Note: the PDK is modified. The flow below ran on ASAP7 with modified .lib files, in which the cells' delays, pin capacitances and power were randomly rescaled. The results are therefore not those of the original ASAP7. The other PDK files (.lef, .gds, wire RC) are unchanged.

## config.mk

```make
export PLATFORM = asap7
export DESIGN_NAME = mux4_sel_arbiter_flat
export DESIGN_NICKNAME = d
export VERILOG_FILES = /design/src/rtl/mux4_sel_arbiter_if.sv /design/src/rtl/mux4_sel_arbiter.sv /design/src/flat_wrapper.sv
export SDC_FILE = /design/constraint.sdc
export NUM_CORES = 1
export LEC_CHECK = 0
export BUFFER_PORTS_ARGS = -buffer_cell BUFx2_ASAP7_75t_R
export CAP_MARGIN = 20
export CORE_ASPECT_RATIO = 1.2
export CORE_MARGIN = 0.75
export CORE_UTILIZATION = 50
export CORNER = WC
export DETAILED_ROUTE_END_ITERATION = 8
export PLACE_DENSITY = 0.73
export SETUP_SLACK_MARGIN = 30.0
export SYNTH_ARGS = -nofsm -noshare
export SYNTH_HDL_FRONTEND = slang
export SYNTH_SLANG_ARGS = --single-unit
export WC_NLDM_LIB_FILES = /design/modified/asap7sc7p5t_AO_RVT_SS_nldm_211120.lib /design/modified/asap7sc7p5t_INVBUF_RVT_SS_nldm_220122.lib /design/modified/asap7sc7p5t_OA_RVT_SS_nldm_211120.lib /design/modified/asap7sc7p5t_SIMPLE_RVT_SS_nldm_211120.lib /design/modified/asap7sc7p5t_SEQ_RVT_SS_nldm_220123.lib
```

## constraint.sdc

```tcl
# times in ps, capacitances in fF
create_clock -name clk -period 250 [get_ports clk]
set_input_delay 25 -clock clk [delete_from_list [all_inputs] [get_ports clk]]
set_output_delay 25 -clock clk [all_outputs]
set_load 1 [all_outputs]
```

## src/rtl/mux4_sel_arbiter_if.sv

```systemverilog
// ----------------------------------------------------------------------------
// mux4_sel_arbiter_if
//   Bundle of request/select signals between four mux sources and the
//   round-robin select arbiter.
//
//   Signals
//     req    [3:0]  request per mux input (req[i] asks for sel==i)
//     sel    [1:0]  registered select for the downstream mux4
//     grant  [3:0]  registered one-hot grant, 0 when nothing is granted
//     busy          1 while a grant is active
//     done          one-cycle pulse in the cycle after a grant ends
//     lock          extends the current grant (only with ARB_LOCK_EN)
//
//   Modports
//     master  source side: drives req (and lock), observes the arbiter
//     slave   arbiter side: observes req (and lock), drives the outputs
//
//   Build option: define ARB_LOCK_EN to add the lock signal.
// ----------------------------------------------------------------------------
interface mux4_sel_arbiter_if;
  logic [3:0] req;
  logic [1:0] sel;
  logic [3:0] grant;
  logic       busy;
  logic       done;
`ifdef ARB_LOCK_EN
  logic       lock;

  modport master (output req, lock, input  sel, grant, busy, done);
  modport slave  (input  req, lock, output sel, grant, busy, done);
`else
  modport master (output req,       input  sel, grant, busy, done);
  modport slave  (input  req,       output sel, grant, busy, done);
`endif
endinterface : mux4_sel_arbiter_if

```

## src/rtl/mux4_sel_arbiter.sv

```systemverilog
// ----------------------------------------------------------------------------
// mux4_sel_arbiter
//   Round-robin arbiter producing the select of a 4:1 data mux. The winning
//   request index drives sel; grant/busy tell sources when their data is
//   routed. A grant is held at most DWELL cycles and is always followed by
//   exactly one RELEASE cycle (done=1) before the next arbitration.
//
//   Parameters
//     DWELL     max cycles a grant is held, 1..255
//     PARK_SEL  sel value driven while idle and after reset
//
//   Ports
//     clk   in   rising-edge clock
//     rst   in   synchronous, active-high reset
//     bus   slave modport of mux4_sel_arbiter_if (req/lock in; sel, grant,
//           busy, done out - all outputs registered)
//
//   Build option: ARB_LOCK_EN adds bus.lock. While lock=1 and the owner
//   still requests, DWELL expiry is ignored (cnt parks at 0).
// ----------------------------------------------------------------------------
module mux4_sel_arbiter #(
  parameter int unsigned DWELL    = 4,
  parameter logic [1:0]  PARK_SEL = 2'd0
) (
  input  logic              clk,
  input  logic              rst,
  mux4_sel_arbiter_if.slave bus
);

  localparam int CNT_W = $clog2(DWELL + 1);

  typedef enum logic [1:0] {
    IDLE    = 2'd0,
    GRANT   = 2'd1,
    RELEASE = 2'd2
  } state_t;

  state_t             state, state_nxt;
  logic [1:0]         ptr, ptr_nxt;
  logic [CNT_W-1:0]   cnt, cnt_nxt;
  logic [1:0]         sel_q, sel_nxt;
  logic [3:0]         grant_q, grant_nxt;
  logic               busy_q, busy_nxt;
  logic               done_q, done_nxt;

  logic [1:0]         win;
  logic [1:0]         idx;
  logic               found;
  logic               hold;
  logic               end_grant;

  // Rotating priority scan starting at ptr; only meaningful when req!=0.
  always_comb begin
    // NOTE: every combinational output gets a default first so no path
    // leaves it unassigned, which would otherwise infer a latch.
    win   = ptr;
    idx   = ptr;
    found = 1'b0;
    for (int i = 0; i < 4; i++) begin
      idx = ptr + 2'(i);
      if (!found && bus.req[idx]) begin
        win   = idx;
        found = 1'b1;
      end
    end
  end

`ifdef ARB_LOCK_EN
  // Lock only matters while the owner keeps requesting.
  assign hold = bus.lock;
`else
  assign hold = 1'b0;
`endif

  // During GRANT, sel_q is the current owner's index.
  assign end_grant = !bus.req[sel_q] || ((cnt == '0) && !hold);

  always_comb begin
    state_nxt = state;
    ptr_nxt   = ptr;
    cnt_nxt   = cnt;
    sel_nxt   = sel_q;
    grant_nxt = grant_q;
    busy_nxt  = busy_q;
    done_nxt  = 1'b0;

    case (state)
      IDLE, RELEASE: begin
        if (bus.req != 4'b0000) begin
          state_nxt = GRANT;
          grant_nxt = 4'b0001 << win;
          sel_nxt   = win;
          busy_nxt  = 1'b1;
          cnt_nxt   = CNT_W'(DWELL - 1);
        end else begin
          state_nxt = IDLE;
          grant_nxt = 4'b0000;
          sel_nxt   = PARK_SEL;
          busy_nxt  = 1'b0;
        end
      end

      GRANT: begin
        if (end_grant) begin
          state_nxt = RELEASE;
          ptr_nxt   = sel_q + 2'd1;
          grant_nxt = 4'b0000;
          busy_nxt  = 1'b0;
          done_nxt  = 1'b1;
        end else if (cnt != '0) begin
          // cnt parks at 0 when a locked grant outlives DWELL.
          cnt_nxt = cnt - 1'b1;
        end
      end

      default: begin
        state_nxt = IDLE;
        grant_nxt = 4'b0000;
        sel_nxt   = PARK_SEL;
        busy_nxt  = 1'b0;
      end
    endcase
  end

  always_ff @(posedge clk) begin
    // NOTE: sequential state uses non-blocking assignments so every register
    // samples the pre-edge values regardless of statement order.
    if (rst) begin
      state   <= IDLE;
      ptr     <= 2'd0;
      cnt     <= '0;
      sel_q   <= PARK_SEL;
      grant_q <= 4'b0000;
      busy_q  <= 1'b0;
      done_q  <= 1'b0;
    end else begin
      state   <= state_nxt;
      ptr     <= ptr_nxt;
      cnt     <= cnt_nxt;
      sel_q   <= sel_nxt;
      grant_q <= grant_nxt;
      busy_q  <= busy_nxt;
      done_q  <= done_nxt;
    end
  end

  assign bus.sel   = sel_q;
  assign bus.grant = grant_q;
  assign bus.busy  = busy_q;
  assign bus.done  = done_q;

endmodule : mux4_sel_arbiter
```

## src/flat_wrapper.sv

```systemverilog
// flat-port wrapper written by rule: the top's interface ports become plain ports
module mux4_sel_arbiter_flat 
#(
  parameter int unsigned DWELL    = 4,
  parameter logic [1:0]  PARK_SEL = 2'd0
)
  (clk, rst, bus_req, bus_sel, bus_grant, bus_busy, bus_done);
  mux4_sel_arbiter_if bus_i ();
  input  logic clk;
  input  logic rst;
  input wire logic [$bits(bus_i.req)-1:0] bus_req;
  output wire logic [$bits(bus_i.sel)-1:0] bus_sel;
  output wire logic [$bits(bus_i.grant)-1:0] bus_grant;
  output wire logic [$bits(bus_i.busy)-1:0] bus_busy;
  output wire logic [$bits(bus_i.done)-1:0] bus_done;
  assign bus_i.req = bus_req;
  assign bus_sel = bus_i.sel;
  assign bus_grant = bus_i.grant;
  assign bus_busy = bus_i.busy;
  assign bus_done = bus_i.done;
  mux4_sel_arbiter #(.DWELL(DWELL), .PARK_SEL(PARK_SEL)) u_core (.clk(clk), .rst(rst), .bus(bus_i));
endmodule
```

## asap7_excerpts/config.mk

```make
# Excerpt of asap7/config.mk
# A value set with ?= is a default, which the design's own settings replace.
export DONT_USE_CELLS          = *x1p*_ASAP7* *xp*_ASAP7*
export DONT_USE_CELLS          += SDF* ICG*
export MIN_ROUTING_LAYER       ?= M2
export MIN_CLK_ROUTING_LAYER   ?= M4
export MAX_ROUTING_LAYER       ?= M7
```

## asap7_excerpts/tech.lef

```lef
# Excerpt of asap7/lef/asap7_tech_1x_201209.lef
LAYER M1
  TYPE ROUTING ;
  DIRECTION VERTICAL ;
  PITCH 0.036 ;
  WIDTH 0.018 ;
END M1
LAYER M2
  TYPE ROUTING ;
  DIRECTION HORIZONTAL ;
  WIDTH 0.018 ;
  PITCH 0.045 0.036 ;
END M2
LAYER M3
  TYPE ROUTING ;
  DIRECTION VERTICAL ;
  PITCH 0.036 ;
  WIDTH 0.018 ;
END M3
LAYER M4
  TYPE ROUTING ;
  DIRECTION HORIZONTAL ;
  PITCH 0.048 ;
  WIDTH 0.024 ;
END M4
LAYER M5
  TYPE ROUTING ;
  DIRECTION VERTICAL ;
  PITCH 0.048 ;
  WIDTH 0.024 ;
END M5
LAYER M6
  TYPE ROUTING ;
  DIRECTION HORIZONTAL ;
  PITCH 0.064 ;
  WIDTH 0.032 ;
END M6
LAYER M7
  TYPE ROUTING ;
  DIRECTION VERTICAL ;
  PITCH 0.064 ;
  WIDTH 0.032 ;
  TYPE ROUTING ;
  DIRECTION VERTICAL ;
END M7
# Excerpt of asap7/lef/asap7sc7p5t_28_R_1x_220121a.lef
SITE asap7sc7p5t
  CLASS CORE ;
  SIZE 0.054 BY 0.270 ;
END asap7sc7p5t
```

## asap7_excerpts/setRC.tcl

```tcl
# Excerpt of asap7/setRC.tcl
# kohm/um and fF/um, for estimates until the routed wires are extracted.
set_layer_rc -layer M2 -resistance 4.62311E-02 -capacitance 1.84542E-01
set_layer_rc -layer M3 -resistance 3.63251E-02 -capacitance 1.53955E-01
set_layer_rc -layer M4 -resistance 2.03083E-02 -capacitance 1.89434E-01
set_layer_rc -layer M5 -resistance 1.93005E-02 -capacitance 1.71593E-01
set_layer_rc -layer M6 -resistance 1.18619E-02 -capacitance 1.76146E-01
set_layer_rc -layer M7 -resistance 1.25311E-02 -capacitance 1.47030E-01
set_wire_rc -signal -resistance 3.23151E-02 -capacitance 1.73323E-01
set_wire_rc -clock -resistance 5.13971E-02 -capacitance 1.44549E-01
```

## asap7_excerpts/modified/cells.lib

```liberty
/* modified .lib (not the original values) */
/* Excerpt of the modified library that the flow read. Cells: for some kinds of gate, the type with
   the most total area after synthesis (run 1). Some cells of the worst setup path after synthesis
   (run 1) are included. Some of that path's arcs have their delay table, with only the index points
   near the path's slews and loads. Where several tables fit an arc's edges, the slowest sets its
   delay; tables that set no delay on this path are left out. Further tables are examples, with
   their first few index points only. All files have the units and conditions of the first.
   Everything else is left out. */
/* /design/modified/asap7sc7p5t_AO_RVT_SS_nldm_211120.lib (modified) */
library (asap7sc7p5t_AO_RVT_SS_nldm_211120) {
  delay_model : table_lookup;
  capacitive_load_unit (1,ff);
  leakage_power_unit : "1pW";
  time_unit : "1ps";
  voltage_unit : "1V";
  input_threshold_pct_fall : 50;
  input_threshold_pct_rise : 50;
  nom_voltage : 0.63;
  output_threshold_pct_fall : 50;
  output_threshold_pct_rise : 50;
  slew_lower_threshold_pct_fall : 10;
  slew_lower_threshold_pct_rise : 10;
  slew_upper_threshold_pct_fall : 90;
  slew_upper_threshold_pct_rise : 90;
  lu_table_template (delay_template_7x7_x1) {
    variable_1 : input_net_transition;
    variable_2 : total_output_net_capacitance;
  }
  power_lut_template (power_template_7x7_x1) {
    variable_1 : input_transition_time;
    variable_2 : total_output_net_capacitance;
  }
  cell (AO221x1_ASAP7_75t_R) {
    area : 0.1458;
    pin (Y) {
      direction : output;
      function : "(A1 * A2) + (B1 * B2) + (C)";
      timing () {
        related_pin : "C";
        timing_sense : positive_unate;
        timing_type : combinational;
        when : "(A1 * !A2 * B1 * !B2)";
        cell_fall (delay_template_7x7_x1) {
          index_1 ("5, 10, 20");
          index_2 ("0.72, 1.44, 2.88, 5.76");
          values ( \
            "24.0414, 27.0382, 31.9168, 40.3044", \
            "24.7018, 27.6994, 32.5916, 40.9762", \
            "25.8918, 28.8883, 33.7888, 42.1867" \
          );
        }
      }
    }
    pin (A1) {
      direction : input;
      capacitance : 0.371582;
    }
    pin (A2) {
      direction : input;
      capacitance : 0.343968;
    }
    pin (B1) {
      direction : input;
      capacitance : 0.411108;
    }
    pin (B2) {
      direction : input;
      capacitance : 0.383402;
    }
    pin (C) {
      direction : input;
      capacitance : 0.380711;
    }
  }
  cell (AOI21x1_ASAP7_75t_R) {
    area : 0.11664;
    leakage_power () {
      value : 1935.38;
    }
    pin (Y) {
      direction : output;
      function : "(!A1 * !B) + (!A2 * !B)";
      internal_power () {
        related_pin : "B";
        when : "(!A1 * !A2)";
        rise_power (power_template_7x7_x1) {
          index_1 ("5, 10, 20");
          index_2 ("0.36, 0.72, 1.44");
          values ( \
            "0.274893, 0.278259, 0.281534", \
            "0.270156, 0.271941, 0.276574", \
            "0.264688, 0.266446, 0.268493" \
          );
        }
      }
    }
    pin (A1) {
      direction : input;
      capacitance : 0.875032;
    }
    pin (A2) {
      direction : input;
      capacitance : 0.752549;
    }
    pin (B) {
      direction : input;
      capacitance : 0.906397;
    }
  }
}
/* /design/modified/asap7sc7p5t_INVBUF_RVT_SS_nldm_220122.lib (modified) */
library (asap7sc7p5t_INVBUF_RVT_SS_nldm_211120) {
  lu_table_template (delay_template_7x7_x1) {
    variable_1 : input_net_transition;
    variable_2 : total_output_net_capacitance;
  }
  power_lut_template (power_template_7x7_x1) {
    variable_1 : input_transition_time;
    variable_2 : total_output_net_capacitance;
  }
  cell (BUFx2_ASAP7_75t_R) {
    area : 0.0729;
    leakage_power () {
      value : 2055.63;
    }
    pin (Y) {
      direction : output;
      function : "A";
      timing () {
        related_pin : "A";
        timing_sense : positive_unate;
        timing_type : combinational;
        cell_rise (delay_template_7x7_x1) {
          index_1 ("5, 10, 20");
          index_2 ("1.44, 2.88");
          values ( \
            "14.8883, 18.1199", \
            "16.0456, 19.2916", \
            "18.2372, 21.4539" \
          );
        }
      }
    }
    pin (A) {
      direction : input;
      capacitance : 0.552085;
    }
  }
  cell (INVx1_ASAP7_75t_R) {
    area : 0.04374;
    leakage_power () {
      value : 664.729;
    }
    pin (Y) {
      direction : output;
      function : "!A";
      timing () {
        related_pin : "A";
        timing_sense : negative_unate;
        timing_type : combinational;
        cell_fall (delay_template_7x7_x1) {
          index_1 ("20, 40, 80");
          index_2 ("0.72, 1.44");
          values ( \
            "8.92527, 11.5663", \
            "12.0351, 15.7674", \
            "16.2305, 21.6108" \
          );
        }
      }
      internal_power () {
        related_pin : "A";
        rise_power (power_template_7x7_x1) {
          index_1 ("5, 10");
          index_2 ("0.72, 1.44, 2.88");
          values ( \
            "0.140941, 0.143117, 0.144664", \
            "0.136912, 0.140014, 0.141837" \
          );
        }
      }
    }
    pin (A) {
      direction : input;
      capacitance : 0.457225;
    }
  }
}
/* /design/modified/asap7sc7p5t_OA_RVT_SS_nldm_211120.lib (modified) */
library (asap7sc7p5t_OA_RVT_SS_nldm_211120) {
  lu_table_template (delay_template_7x7_x1) {
    variable_1 : input_net_transition;
    variable_2 : total_output_net_capacitance;
  }
  cell (OA21x2_ASAP7_75t_R) {
    area : 0.10206;
    leakage_power () {
      value : 3493.95;
    }
    pin (Y) {
      direction : output;
      function : "(A1 * B) + (A2 * B)";
    }
    pin (A1) {
      direction : input;
      capacitance : 0.554045;
    }
    pin (A2) {
      direction : input;
      capacitance : 0.586358;
    }
    pin (B) {
      direction : input;
      capacitance : 0.574137;
    }
  }
  cell (OA33x2_ASAP7_75t_R) {
    area : 0.1458;
    pin (Y) {
      direction : output;
      function : "(A1 * B1) + (A1 * B2) + (A1 * B3) + (A2 * B1) + (A2 * B2) + (A2 * B3) + (A3 * B1) + (A3 * B2) + (A3 * B3)";
      timing () {
        related_pin : "B3";
        timing_sense : positive_unate;
        timing_type : combinational;
        when : "(A1 * !A2 * !A3 * !B1 * !B2)";
        cell_fall (delay_template_7x7_x1) {
          index_1 ("20, 40");
          index_2 ("1.44, 2.88");
          values ( \
            "54.7544, 61.3164", \
            "59.5024, 66.0458" \
          );
        }
      }
    }
    pin (A1) {
      direction : input;
      capacitance : 0.513508;
    }
    pin (A2) {
      direction : input;
      capacitance : 0.483066;
    }
    pin (A3) {
      direction : input;
      capacitance : 0.54972;
    }
    pin (B1) {
      direction : input;
      capacitance : 0.547921;
    }
    pin (B2) {
      direction : input;
      capacitance : 0.526616;
    }
    pin (B3) {
      direction : input;
      capacitance : 0.586741;
    }
  }
}
/* /design/modified/asap7sc7p5t_SIMPLE_RVT_SS_nldm_211120.lib (modified) */
library (asap7sc7p5t_SIMPLE_RVT_SS_nldm_211120) {
  lu_table_template (delay_template_7x7_x1) {
    variable_1 : input_net_transition;
    variable_2 : total_output_net_capacitance;
  }
  cell (AND2x2_ASAP7_75t_R) {
    area : 0.08748;
    leakage_power () {
      value : 1874.52;
    }
    pin (Y) {
      direction : output;
      function : "(A * B)";
      timing () {
        related_pin : "A";
        timing_sense : positive_unate;
        timing_type : combinational;
        cell_rise (delay_template_7x7_x1) {
          index_1 ("5, 10");
          index_2 ("1.44, 2.88");
          values ( \
            "16.999, 20.4074", \
            "17.8556, 21.2624" \
          );
        }
      }
    }
    pin (A) {
      direction : input;
      capacitance : 0.474346;
    }
    pin (B) {
      direction : input;
      capacitance : 0.519811;
    }
  }
  cell (NAND2x1_ASAP7_75t_R) {
    area : 0.08748;
    leakage_power () {
      value : 1152.49;
    }
    pin (Y) {
      direction : output;
      function : "(!A) + (!B)";
      timing () {
        related_pin : "A";
        timing_sense : negative_unate;
        timing_type : combinational;
        cell_rise (delay_template_7x7_x1) {
          index_1 ("5, 10, 20");
          index_2 ("0.72, 1.44");
          values ( \
            "13.1337, 17.2982", \
            "14.5763, 18.7766", \
            "17.6803, 21.8551" \
          );
        }
      }
    }
    pin (A) {
      direction : input;
      capacitance : 0.860156;
    }
    pin (B) {
      direction : input;
      capacitance : 0.859733;
    }
  }
  cell (NOR2x1_ASAP7_75t_R) {
    area : 0.08748;
    leakage_power () {
      value : 1393.11;
    }
    pin (Y) {
      direction : output;
      function : "(!A * !B)";
    }
    pin (A) {
      direction : input;
      capacitance : 0.949607;
    }
    pin (B) {
      direction : input;
      capacitance : 0.965211;
    }
  }
  cell (NOR2x2_ASAP7_75t_R) {
    area : 0.1458;
    pin (Y) {
      direction : output;
      function : "(!A * !B)";
      timing () {
        related_pin : "B";
        timing_sense : negative_unate;
        timing_type : combinational;
        cell_rise (delay_template_7x7_x1) {
          index_1 ("10, 20, 40, 80");
          index_2 ("1.44, 2.88");
          values ( \
            "12.8094, 17.2839", \
            "15.5106, 19.9767", \
            "19.2907, 25.1814", \
            "23.8651, 31.7901" \
          );
        }
      }
    }
    pin (A) {
      direction : input;
      capacitance : 1.82823;
    }
    pin (B) {
      direction : input;
      capacitance : 1.94649;
    }
  }
  cell (OR2x2_ASAP7_75t_R) {
    area : 0.08748;
    leakage_power () {
      value : 1481.14;
    }
    pin (Y) {
      direction : output;
      function : "(A) + (B)";
      timing () {
        related_pin : "A";
        timing_sense : positive_unate;
        timing_type : combinational;
        cell_rise (delay_template_7x7_x1) {
          index_1 ("5, 10, 20");
          index_2 ("1.44, 2.88, 5.76");
          values ( \
            "18.5533, 22.3272, 29.1577", \
            "19.8926, 23.6629, 30.5149", \
            "22.4303, 26.1909, 33.0264" \
          );
        }
      }
    }
    pin (A) {
      direction : input;
      capacitance : 0.496686;
    }
    pin (B) {
      direction : input;
      capacitance : 0.511162;
    }
  }
  cell (XOR2x2_ASAP7_75t_R) {
    area : 0.16038;
    leakage_power () {
      value : 4608.14;
    }
    pin (Y) {
      direction : output;
      function : "(A * !B) + (!A * B)";
      timing () {
        related_pin : "A";
        timing_sense : positive_unate;
        timing_type : combinational;
        when : "!B";
        cell_rise (delay_template_7x7_x1) {
          index_1 ("5, 10, 20");
          index_2 ("1.44, 2.88");
          values ( \
            "26.8892, 31.8592", \
            "28.0748, 33.0342", \
            "30.1173, 35.0765" \
          );
        }
      }
    }
    pin (A) {
      direction : input;
      capacitance : 0.754057;
    }
    pin (B) {
      direction : input;
      capacitance : 0.802029;
    }
  }
}
/* /design/modified/asap7sc7p5t_SEQ_RVT_SS_nldm_220123.lib (modified) */
library (asap7sc7p5t_SEQ_RVT_SS_nldm_220123) {
  lu_table_template (delay_template_7x7) {
    variable_1 : input_net_transition;
    variable_2 : total_output_net_capacitance;
  }
  power_lut_template (passive_power_template_7x1) {
    variable_1 : input_transition_time;
  }
  cell (DFFHQNx1_ASAP7_75t_R) {
    area : 0.2916;
    leakage_power () {
      value : 5005.7;
    }
    pin (QN) {
      direction : output;
      function : "IQN";
      timing () {
        related_pin : "CLK";
        timing_sense : non_unate;
        timing_type : rising_edge;
        cell_rise (delay_template_7x7) {
          index_1 ("5, 10, 20");
          index_2 ("2.88, 5.76");
          values ( \
            "56.0995, 69.3995", \
            "57.2383, 70.5361", \
            "59.5508, 72.8538" \
          );
        }
      }
    }
    pin (CLK) {
      direction : input;
      capacitance : 0.339445;
      internal_power () {
        when : "(!D * !QN)";
        fall_power (passive_power_template_7x1) {
          index_1 ("5, 10");
          values ( \
            "0.505458, 0.503103" \
          );
        }
      }
    }
    pin (D) {
      direction : input;
      capacitance : 0.398792;
    }
    ff (IQN,IQNN) {
      clocked_on : "CLK";
      next_state : "!D";
    }
  }
}
```

(results with the modified .lib)
After elaboration in Yosys (flattened, before gate mapping)
Index checks and enable logic that the tools add are counted.
{ "word_totals": {"out_inout_bits": 8, "wordCells": 74, "inputBits": 6, "reg_bits": 15} }
{ "op_classes": {"reduce_logical": 17, "magnitude_cmp": 5, "eq_ne": 6, "n_addsub": 5, "n_bitwise": 1, "muxes": 32, "shift": 1} }
{ "op_table": {"columns": ["operator", "n"], "rows": [
  ["2-bit by 3-bit less-than comparator with 1-bit output, second input constant", 5],
  ["1-bit 2-to-1 mux", 12],
  ["1-bit binary-select mux with 2-bit select", 5],
  ["2-bit 2-to-1 mux", 5],
  ["3-bit 2-to-1 mux", 3],
  ["4-bit 2-to-1 mux", 2],
  ["2-bit one-hot mux with 2 select lines", 2],
  ["4-bit one-hot mux with 2 select lines", 1],
  ["2-bit by 1-bit inequality test with 1-bit output, second input constant", 3],
  ["3-bit one-hot mux with 2 select lines", 1],
  ["2-bit by 1-bit adder with 2-bit output, second input constant", 2],
  ["2-bit adder, second input constant", 2],
  ["1-bit zero test", 4],
  ["4-bit AND reduction", 1],
  ["4-bit nonzero test", 1],
  ["2-bit OR reduction", 2],
  ["1-bit by 2-bit left shift with 4-bit output, first input constant", 1],
  ["1-bit logical AND", 3],
  ["3-bit zero test", 1],
  ["3-bit nonzero test", 1],
  ["3-bit by 1-bit subtractor with 3-bit output, second input constant", 1],
  ["2-bit by 1-bit equality test with 1-bit output, second input constant", 1],
  ["2-bit equality test, second input constant", 1],
  ["2-bit zero test", 1],
  ["6 further kinds", 6]
]} }

Logic depth before layout (Yosys ltp)
Gate-level depths: netlist (run 1).
{ "depth": {"ltp_word": 15, "ltp_mapped": 7, "mapped_depth_nobuf": 5} }

Worst setup path after synthesis (run 1)
OpenSTA, ideal clock, no wires.
{ "synth_timing": {"path_kind": "flip-flop to flip-flop", "start": "register u_core.ptr[1]", "end": "register u_core.sel_q[0], in the netlist u_core.bus.sel[0]", "n_path_buf": 0, "slack_ps": 13.1, "setup_time_ps": 18.0, "period_less_slack_ps": 236.9, "t_required_ps": 232.0, "t_arrival_ps": 218.9, "path_stages_with_launch": 6, "path_cell_list": "DFFHQNx1 -> INVx1 -> OA211x2 -> AO221x1 -> OA33x2 -> NOR2x2"} }
{ "synth_between": {"elab_chain_cells": 14, "elab_cells_between_ends": 25, "cone_classes": "add/sub (3); mux (16); reduce/logical (6)"} }
{ "synth_lines": {"columns": ["item", "line", "text"], "rows": [
  ["start: declaration", "mux4_sel_arbiter.sv:39", "logic [1:0] ptr, ptr_nxt;"],
  ["start signal: assignment", "mux4_sel_arbiter.sv:138", "ptr <= ptr_nxt;"],
  ["parallel branches: the longest is 11 deep, another holds 2-bit by 1-bit adder with 2-bit output", null, null],
  ["2-bit 2-to-1 mux (*)", "mux4_sel_arbiter.sv:61", "if (!found && bus.req[idx]) begin"],
  ["2-bit 2-to-1 mux (*)", "mux4_sel_arbiter.sv:89", "if (bus.req != 4'b0000) begin"],
  ["2-bit one-hot mux with 2 select lines (*)", "mux4_sel_arbiter.sv:87", "case (state)"],
  ["end signal: assignment", "mux4_sel_arbiter.sv:140", "sel_q <= sel_nxt;"],
  ["end: declaration", "mux4_sel_arbiter.sv:41", "logic [1:0] sel_q, sel_nxt;"]
]} }
Every way passes the cells marked *. The select of a mux whose other input is x is not followed.
A chain may end at the register's enable or synchronous reset.

Worst setup path after layout (run 1)
Ends and elaborated chain as after synthesis.

Use of the excerpt's cells after synthesis (run 1)
{ "synth_cell_usage": {"columns": ["cell_type", "n", "total_area_um2"], "rows": [
  ["DFFHQNx1", 14, 4.082],
  ["AOI21x1", 6, 0.700],
  ["INVx1", 14, 0.612],
  ["OA21x2", 5, 0.510],
  ["AND2x2", 5, 0.437],
  ["NAND2x1", 4, 0.350],
  ["NOR2x1", 4, 0.350],
  ["OR2x2", 4, 0.350],
  ["XOR2x2", 1, 0.160],
  ["AO221x1", 1, 0.146],
  ["BUFx2", 2, 0.146],
  ["NOR2x2", 1, 0.146],
  ["OA33x2", 1, 0.146],
  ["types not in the excerpt (18)", 33, 4.126],
  ["all cells", 95, 12.262]
]} }

Cell delays on the worst setup path before layout (run 1)
OpenSTA, ideal clock, no wires.
{ "synth_launch": {"path_kind": "flip-flop to flip-flop", "launch_clock_arrival_ps": 0.0} }
{ "synth_arcs": {"columns": ["cell_type", "pins", "edges", "input_transition_ps", "load_fF", "arc_delay_ps"], "rows": [
  ["DFFHQNx1", "CLK to QN", "rise to rise", 0.0, 3.84, 59.4],
  ["INVx1", "A to Y", "rise to fall", 45.1, 0.78, 12.9],
  ["OA211x2", "A1 to Y", "fall to fall", 13.1, 0.38, 42.5],
  ["AO221x1", "C to Y", "fall to fall", 17.6, 2.86, 33.4],
  ["OA33x2", "B3 to Y", "fall to fall", 21.5, 1.94, 57.4],
  ["NOR2x2", "B to Y", "fall to rise", 27.2, 0.40, 13.3]
]} }
{ "synth_capture": {"t_arrival_ps": 218.9, "t_required_ps": 232.0, "slack_ps": 13.1} }

(results with the modified .lib)
==> results of run 1 <==
-- area by class of cell --
class,count,area [sq um],share of cell area
timing repair buffer,23,1.75,0.115
tap,38,1.11,0.0731
multi-input combinational,60,7.03,0.464
inverter,18,0.875,0.0577
clock buffer,4,0.306,0.0202
sequential,14,4.08,0.269
-- per-layer routing --
layer / vias to the layer above / routed length, um / track usage
M1: 381 / - / -
M2: 502 / 87 / 0.150
M3: 36 / 116 / 0.159
M4: 15 / 13 / 0.0222
M5: 0 / 7 / 0.0321
M6: 0 / 0 / 0
M7: - / 0 / 0
-- flip-flops by register name, indices dropped and copies added, names as in the netlist --
signal / count
u_core.bus.grant: 4
u_core.cnt: 3
u_core.bus.sel: 2
u_core.ptr: 2
u_core.bus.busy: 1
u_core.bus.done: 1
u_core.state: 1
-- stage by stage --
stage | setup slack, ps | hold WS (ps) | cell area, sq um
after floorplan | 13.1 | 44.1 | 12.3
after global placement | 14.1 | 47.9 | 14.2
after detailed placement | 10.3 | 48.2 | 14.2
after CTS | 19.0 | 7.93 | 14.9
after global routing | 14.8 | 7.27 | 15.1
final | 17.2 | 8.06 | 15.1
-- critical path, cell delays in order (launching register included) --
cell and delay (ps):
DFFHQNx1_ASAP7_75t_R 58, INVx1_ASAP7_75t_R 12, OA211x2_ASAP7_75t_R 43, AO221x1_ASAP7_75t_R 35
OA33x2_ASAP7_75t_R 59, NOR2x2_ASAP7_75t_R 14
-- logic make-up after synthesis --
group | count (synthesis) | synth area share
and+or+nand+nor | 34 | 0.273
AOI/OAI and AO/OA | 25 | 0.285
buffers and inverters | 21 | 0.0951
DFF | 14 | 0.333
xor gates and xnor gates | 1 | 0.0131
-- what timing repair did --
action / 4_1_cts / 5_1_grt
pin swaps: 1 / 6
endpoints found under the setup margin: 5 / 5
setup buffers: 4 / 3
resized for setup: 1 / 0
-- report_power, final --
part | switching [mW] | leakage (nW) | internal, mW
Sequential | 0.00451 | 60.8 | 0.0676
Clock | 0.0149 | 4.63 | 0.0190
Combinational | 0.0232 | 135 | 0.0326
Total | 0.0426 | 201 | 0.119
-- Yosys cell counts, types with 2 or more instances --
library cell,number
DFFHQNx1_ASAP7_75t_R,14
INVx1_ASAP7_75t_R,14
AOI21x1_ASAP7_75t_R,6
AND2x2_ASAP7_75t_R,5
OA21x2_ASAP7_75t_R,5
AND3x1_ASAP7_75t_R,4
NAND2x1_ASAP7_75t_R,4
NOR2x1_ASAP7_75t_R,4
OR2x2_ASAP7_75t_R,4
AOI211x1_ASAP7_75t_R,3
INVx2_ASAP7_75t_R,3
OA211x2_ASAP7_75t_R,3
OR4x2_ASAP7_75t_R,3
AND4x1_ASAP7_75t_R,2
AO211x2_ASAP7_75t_R,2
BUFx2_ASAP7_75t_R,2
OR3x1_ASAP7_75t_R,2
OR5x1_ASAP7_75t_R,2
-- path summary, 6_finish.rpt --
path                                                  from                             end  slack [ps]  depth (start not counted)
worst max-delay path            u_core.ptr[1]$_SDFFE_PP0P_  u_core.bus.sel[0]$_SDFFE_PP0N_          17                          5
worst min-delay path                                   rst    u_core.bus.busy$_SDFFE_PP0P_           8                          2
worst max register to register  u_core.ptr[1]$_SDFFE_PP0P_  u_core.bus.sel[0]$_SDFFE_PP0N_          17                          5
worst min register to register  u_core.cnt[2]$_SDFFE_PP0P_      u_core.cnt[2]$_SDFFE_PP0P_          55                          2
==> flow_summary.toml, run 1 <==
[route]
drt_drc_violations_left = 0
initialDrtViolationCount = 19
drt_first_pass_iters = 3
vias = 934
antenna_violating_nets_post_route = 0
vias_per_instance = 5.95
drt-total-wl_um = 225
post_drt_wl_per_cell_um = 1.43

[worst_setup_path]
cp_max_fo = 5
critical_path_arrival_ps = 257
critical_path_class = "register to register"
setup.worst_path.end_class = "register"
cp_data_required_time_ps = 274
cp-start-kind = "register"

[cts]
clock_tree.buffer_depth = 2
clk-insertion-delay-late_ps = 36
cts-htree-levels = 1
cts_hold_buf = 0
cts_buffers = 3
worst_setup_hold_path_clk_slew_ps = 21
clockRootBuffer = "BUFx2_ASAP7_75t_R"
cts_tree = "built"
clock_sink_count = 14

[finish]
area_growth_pct = 23.5
layout_cell_share_with_drive_strength_beyond_1 = 0.504
post_layout_nonfiller_instances = 157
postLayoutCoreUtil = 0.659
final_common_cell = "BUFx2_ASAP7_75t_R"
antenna_cells_inserted = 0
nFillCells = 141
layout.cells.most_common_list = "25 x BUFx2_ASAP7_75t_R, 14 x INVx1_ASAP7_75t_R, 14 x DFFHQNx1_ASAP7_75t_R"
fin_nets = 126

[synthesis]
syn_area_sq_um = 12.3
synth-seq-area-share = 0.333
synthDominantAreaCellType = "DFFHQNx1_ASAP7_75t_R"
post_synth_main_area_contributors = "DFFHQNx1_ASAP7_75t_R 33%, AOI21x1_ASAP7_75t_R 5.7%, INVx1_ASAP7_75t_R 5.0%"
post_synth_inst_count = 95
synth.ff_latch_count = 14
mean_instance_size_in_the_synthesized_netlist_sq_um = 0.129
synth_warnings = 1
synth.net_count = 101
synth_top_area_frac = 0.333
synth_async_sr_flop_share = 0
postSynth.topFlopCell = "DFFHQNx1_ASAP7_75t_R"
synth.distinct_cells = 31

[power]
finalPower_mw = 0.162
power_leakage_nw = 201
irDropWorstVdd_uv = 3920
power_per_cell_area_mw_per_mm2 = 10700

[global_routing]
grt_max_degree = 9
groute.usage.overall = 0.0751
vias_in_the_first_global_route = 927
total_gr_overflow = 0
first_pass_grt_wire_length_um = 395

[sta]
hold_viol_final = 0
worstMarginPinSlew_ps = 56.0
timing.fmax_ghz = 4.29
final_period_minus_worst_setup_slack_ps = 233
max_slew_margin = 0.825
report.final.setup_viol = 0
rsz0062_at_grt = "yes"
final.setup_skew_ps = 2.16
period_share = 0.931
slew_violations = 0
totalNegativeSetupSlack_ps = 0

[floorplanning]
coreArea_sq_um = 23.0
rows = 19
die_area_sq_um = 41.7
initial_standard_cell_utilization_of_the_core = 0.533
floorplan.io_pins = 14
die_width_um = 6.02
chipHeight_um = 6.92

[outcome]
run_status = "finished, final reports clean"

[worst_hold_path]
hp-class = "input pin to register"

[place]
io_buffer_count = 13
place_congestion = 0.468
dpl.cell_count = 146
detailedPlacementHpwl_um = 169

[run]
drv.max_cap_violation_count = 0
Note: power is estimated with default switching activity, not from simulation.
==> inputs of run 2 (changes only) <==
ABC_AREA = 1   (was unset)
PLACE_DENSITY = 0.71   (was 0.73)
(results with the modified .lib)
==> run 2 against run 1 <==
Net effect: the flow now finishes with violations (setup timing); clock-buffer cell count is the same; die area grew 35%; global-route usage grew 0.11 points; first-iteration DRC count grew 68%; clock power shrank 2%; synthesized area grew 46%; register-to-register slack lost 19 ps; routed wire length grew 45%; synthesized cell count grew 75%; maximum frequency shrank 7.4%; sequential share of layout area shrank 9.1 points.
==> flow_summary.toml, run 2 <==
[outcome]
run_status = "complete, but fails checks"
violations = "setup timing"

[synthesis]
postSynth.topFlopCell = "DFFHQNx1_ASAP7_75t_R"
synth.net_count = 172
yosys.cell_count.top_type = "INVx1_ASAP7_75t_R"
synth_comb_area_leader = "compound AO/OA/AOI/OAI gates"
synthXorXnorAreaFrac = 0.00894
synth.distinct_cells = 22
synth_warnings = 1
netlist_top_cells_count = "42 x INVx1_ASAP7_75t_R, 33 x AOI21x1_ASAP7_75t_R, 22 x NAND2x1_ASAP7_75t_R, 14 x DFFHQNx1_ASAP7_75t_R, 11 x AOI211x1_ASAP7_75t_R"
synthAdderAreaFrac = 0
synth.ff_latch_count = 14
post_synth_inst_count = 166
synth_top_area_frac = 0.227
synth_async_sr_flop_share = 0
synth-compound-area-share = 0.366
synthDominantAreaCellType = "DFFHQNx1_ASAP7_75t_R"
syn_area_sq_um = 17.9
post_synth_main_area_contributors = "DFFHQNx1_ASAP7_75t_R 23%, AOI21x1_ASAP7_75t_R 21%, AOI211x1_ASAP7_75t_R 11%"
post_synthesis_share_of_cell_area_spent_on_and_or_nand_and_nor_gates = 0.239
synth-seq-area-share = 0.227
mean_instance_size_in_the_synthesized_netlist_sq_um = 0.108

[worst_setup_path]
logic_depth_of_the_worst_register_to_register_path = 10
cp_max_fo = 7
critical_path_arrival_ps = 285
setup.worst_path.end_class = "register"
cp-start-kind = "register"
critical_path_class = "register to register"
cp_data_required_time_ps = 284

[route]
drt-total-wl_um = 326
post_drt_wl_per_cell_um = 1.29
vias = 1400
initialDrtViolationCount = 32
drt_drc_violations_left = 0
antenna_violating_nets_post_route = 0
vias_per_instance = 5.53
drt_first_pass_iters = 2

[sta]
final.setup_skew_ps = 1.99
worstMarginPinSlew_ps = 56.3
totalNegativeSetupSlack_ps = -1.33
report.final.setup_viol = 1
worst_slack_ps = -1.33
hold_viol_final = 0
slew_violations = 0
rsz0062_at_grt = "yes"
timing.fmax_ghz = 3.98
final_period_minus_worst_setup_slack_ps = 251
period_share = 1.01
max_slew_margin = 0.824

[place]
detailedPlacementHpwl_um = 262
io_buffer_count = 13
place_congestion = 0.504
place_worst_setup_slack_ps = -8.98
placed_cell_area_sq_um = 21.0

[global_routing]
total_gr_overflow = 0
grt_max_degree = 12
vias_in_the_first_global_route = 1435
groute.usage.overall = 0.0763
first_pass_grt_wire_length_um = 581

[power]
irDropWorstVdd_uv = 5930
power_per_cell_area_mw_per_mm2 = 12900
power_leakage_nw = 301

[finish]
final_cell_area_sq_um = 23.1
final_common_cell = "INVx1_ASAP7_75t_R"
antenna_cells_inserted = 0
area_growth_pct = 28.4
largest_register_ffs = 4
postLayoutCoreUtil = 0.652
nFillCells = 188
layout.cells.most_common_list = "39 x INVx1_ASAP7_75t_R, 33 x AOI21x1_ASAP7_75t_R, 30 x BUFx2_ASAP7_75t_R"
fin_nets = 212
layout_cell_share_with_drive_strength_beyond_1 = 0.371

[worst_hold_path]
hp-class = "input pin to register"
min_path_cells = 2

[cts]
clock_tree.buffer_depth = 2
clk-insertion-delay-late_ps = 35
clockRootBuffer = "BUFx2_ASAP7_75t_R"
cts_buffers = 3
cts_hold_buf = 0
worst_setup_hold_path_clk_slew_ps = 20
clock_sink_count = 14
cts-htree-levels = 1
cts_tree = "built"

[floorplanning]
chipHeight_um = 8.06
coreArea_sq_um = 35.3
initial_standard_cell_utilization_of_the_core = 0.508
floorplan.io_pins = 14
die_area_sq_um = 56.2
die_width_um = 6.97
rows = 24

[run]
drv.max_cap_violation_count = 0
[run 2: final cells by class]
cell class	count	area, sq um	share of cell area
inverter	49	2.41	0.104
tap	48	1.40	0.0607
timing repair buffer	39	3.40	0.147
sequential	14	4.11	0.178
multi-input combinational	99	11.4	0.496
clock buffer	4	0.306	0.0133
[run 2: worst paths after layout]
| check | endpoint | slack, ps | start |
|---|---|---|---|
| setup / recovery | u_core.bus.sel[0]$_SDFFE_PP0N_ | -1 | u_core.ptr[0]$_SDFFE_PP0P_ |
| hold / removal | u_core.ptr[1]$_SDFFE_PP0P_ | 10 | rst |
| setup reg to reg | u_core.bus.sel[0]$_SDFFE_PP0N_ | -1 | u_core.ptr[0]$_SDFFE_PP0P_ |
| hold reg to reg | u_core.cnt[2]$_SDFFE_PP0P_ | 43 | u_core.cnt[2]$_SDFFE_PP0P_ |
[run 2: cells by family after synthesis]
logic type | count (synthesis)
simple gates | 47
buf+inv | 53
xor+xnor | 1
flops | 14
compound gates | 51
[run 2: stage by stage]
| step | std cells | power [mW] | hold slack [ps] |
|---|---|---|---|
| floorplan | 166 | 0.210 | 35.5 |
| global placement | 237 | 0.237 | 43.6 |
| detailed placement | 237 | 0.239 | 43.8 |
| CTS | 248 | 0.290 | 11.2 |
| global route | 253 | 0.311 | 10.3 |
| finish | 253 | 0.298 | 10.3 |
[run 2: repair_timing]
action,4_1_cts,5_1_grt
setup buffers,7,5
cloned,0,0
pin swaps,3,13
gates resized for setup,13,6
setup endpoints to repair,8,12
[run 2: critical path: stages, from the launching register on]
cell and delay, ps:
DFFHQNx2_ASAP7_75t_R 58, BUFx6f_ASAP7_75t_R 23, BUFx12f_ASAP7_75t_R 17, AND2x4_ASAP7_75t_R 16, AOI21x1_ASAP7_75t_R 17, AOI211x1_ASAP7_75t_R 25, NAND2x1_ASAP7_75t_R 28, AOI21x1_ASAP7_75t_R 10
INVx2_ASAP7_75t_R 6, AOI21x1_ASAP7_75t_R 12, OA21x2_ASAP7_75t_R 33
[run 2: per-layer routing]
layer,wire (um),GRT usage
M7,0,0
M6,0,0
M5,4,0.00676
M4,19,0.0237
M3,180,0.172
M2,122,0.159
[run 2: power breakdown]
part | total (mW) | internal [mW] | switching (mW)
clock | 0.0334 | 0.0190 | 0.0144
combinational | 0.183 | 0.0964 | 0.0864
sequential | 0.0817 | 0.0753 | 0.00630
total | 0.298 | 0.191 | 0.107
==> inputs of run 3 (changes only) <==
CTS_BUF_LIST = BUFx4_ASAP7_75t_R   (was unset)
(results with the modified .lib)
==> run 3 against run 2 <==
Net effect: the flow now finishes without violations; die area is the same; non-clock buffer count increased by 3; sequential share of layout area shrank 0.13 points; hold slack worse by 2.9 ps; combinational power about the same; critical path depth up 3; first-iteration DRC count increased by 31%; final cell count increased by 1.2%; global-route usage grew 0.31 points; core utilization increased by 0.50 points; sequential power up 0.7%; worst setup slack improved by 2.0 ps; critical endpoint is now u_core.bus.grant[3]$_SDFFE_PP0P_.
==> flow_summary.toml, run 3 (same netlist as run 2, synthesis figures left out) <==
[route]
vias_per_instance = 5.53
drt_drc_violations_left = 0
vias = 1415
drt_first_pass_iters = 2
post_drt_wl_per_cell_um = 1.29
drt-total-wl_um = 329
antenna_violating_nets_post_route = 0
initialDrtViolationCount = 42

[worst_setup_path]
cp_cell_sequence = "BUFx6f, BUFx12f, NAND2x1, AOI21x1, AOI211x1, NAND2x1, AOI21x1, INVx2, AOI21x1, INVx2, AOI21x1, INVx1, AOI21x1"
critical_path_class = "register to register"
critical_path_arrival_ps = 278
setup.worst_path.end_class = "register"
rrSetupSlack_ps = 0.7
worstReg2RegEnd = "u_core.bus.grant[3]$_SDFFE_PP0P_"
cp_data_required_time_ps = 279
path_delay_family = "compound AO/OA/AOI/OAI gates"
critical_path.endpoint = "u_core.bus.grant[3]$_SDFFE_PP0P_"
cp_max_fo = 7
logic_depth_of_the_worst_register_to_register_path = 13
crit_path_max_cell_delay_ps = 57
critical-path-top-cell-by-count = "AOI21x1_ASAP7_75t_R"
critical_path_depth = 13
critical_path.n_buffers_inverters = 5
timing.critical_path.slowest_stage_cell = "DFFHQNx2_ASAP7_75t_R"
worst_r2r_startpoint = "u_core.ptr[0]$_SDFFE_PP0P_"
cp-start-kind = "register"
timing.critical_path.from = "u_core.ptr[0]$_SDFFE_PP0P_"

[cts]
clockRootBuffer = "BUFx4_ASAP7_75t_R"
clock_tree.buffer_depth = 2
clk-insertion-delay-late_ps = 41
cts-htree-levels = 1
cts_tree = "built"
clock_sink_count = 14
cts_buffers = 3
worst_setup_hold_path_clk_slew_ps = 15

[floorplanning]
chipHeight_um = 8.06
die_area_sq_um = 56.2
die_width_um = 6.97
coreArea_sq_um = 35.3
floorplan.io_pins = 14
initial_standard_cell_utilization_of_the_core = 0.508
rows = 24

[power]
irDropWorstVdd_uv = 5950
power_leakage_nw = 307
power_per_cell_area_mw_per_mm2 = 13400

[finish]
largest_register_ffs = 4
antenna_cells_inserted = 0
fin_nets = 215
final_cell_area_sq_um = 23.2
layout.cells.most_common_list = "39 x INVx1_ASAP7_75t_R, 33 x AOI21x1_ASAP7_75t_R, 32 x BUFx2_ASAP7_75t_R"
area_growth_pct = 29.4
layout_cell_share_with_drive_strength_beyond_1 = 0.370
final_common_cell = "INVx1_ASAP7_75t_R"
postLayoutCoreUtil = 0.657

[sta]
slew_violations = 0
timing.fmax_ghz = 4.01
final.setup_skew_ps = 1.34
worstMarginPinSlew_ps = 53.3
rsz0062_at_grt = "yes"
max_slew_margin = 0.833
hold_ws_ps = 7.41
period_share = 0.997
report.final.setup_viol = 0
worst_slack_ps = 0.715
totalNegativeSetupSlack_ps = 0
final_period_minus_worst_setup_slack_ps = 249
hold_viol_final = 0

[worst_hold_path]
hp-class = "input pin to register"

[global_routing]
vias_in_the_first_global_route = 1444
total_gr_overflow = 0
first_pass_grt_wire_length_um = 597
groute.usage.overall = 0.0793
grt_max_degree = 12

[place]
placed_cell_area_sq_um = 21.0
place_congestion = 0.504
place_worst_setup_slack_ps = -8.98
detailedPlacementHpwl_um = 262
io_buffer_count = 13

[outcome]
run_status = "finished, final reports clean"

[run]
drv.max_cap_violation_count = 0
[run 3: routing by layer]
metal | global-route usage | wire, um | part of all wire
M2 | 0.163 | 123 | 0.37
M3 | 0.177 | 180 | 0.55
M4 | 0.0237 | 19 | 0.058
M5 | 0.0135 | 5 | 0.015
M6 | 0 | 0 | 0
M7 | 0 | 0 | 0
[run 3: final cells by class]
cell class / instances / area, sq um
fillers: 187 / 12.1
flip-flops and latches: 14 / 4.11
clock buffers: 4 / 0.408
repair buffers: 42 / 3.56
multi-input cells: 99 / 11.3
inverters: 49 / 2.43
well taps: 48 / 1.40
[run 3: stage by stage]
stage | cells | total power [mW]
after floorplan | 166 | 0.210
after global placement | 237 | 0.237
after detailed placement | 237 | 0.239
after CTS | 252 | 0.306
after global routing | 256 | 0.324
final | 256 | 0.311
[run 3: worst min-delay path by stage]
stage                                          start  depth (start not counted)                          endpoint  slack (ps)
after global routing                             rst                          2        u_core.cnt[0]$_SDFFE_PP0P_           7
after floorplan                                  rst                          2        u_core.bus.done$_SDFF_PP0_          36
after global placement    u_core.cnt[2]$_SDFFE_PP0P_                          1        u_core.cnt[2]$_SDFFE_PP0P_          44
after detailed placement  u_core.cnt[2]$_SDFFE_PP0P_                          1        u_core.cnt[2]$_SDFFE_PP0P_          44
final                                            rst                          2        u_core.cnt[0]$_SDFFE_PP0P_           7
after CTS                                        rst                          2  u_core.bus.grant[3]$_SDFFE_PP0P_           7
[run 3: repair_timing]
item | in CTS | in global routing
gates resized for setup | 15 | 3
setup endpoints to repair | 7 | 13
pin swaps | 10 | 8
setup buffers | 11 | 4
hold buffers | 0 | 0
hold endpoints to repair | 0 | 0
[run 3: where the power goes]
group          internal (mW)  leakage [nW]  switching, mW
clock network         0.0303          7.19         0.0143
registers             0.0756          62.5        0.00658
logic                 0.0975           238         0.0863
total                  0.203           307          0.107
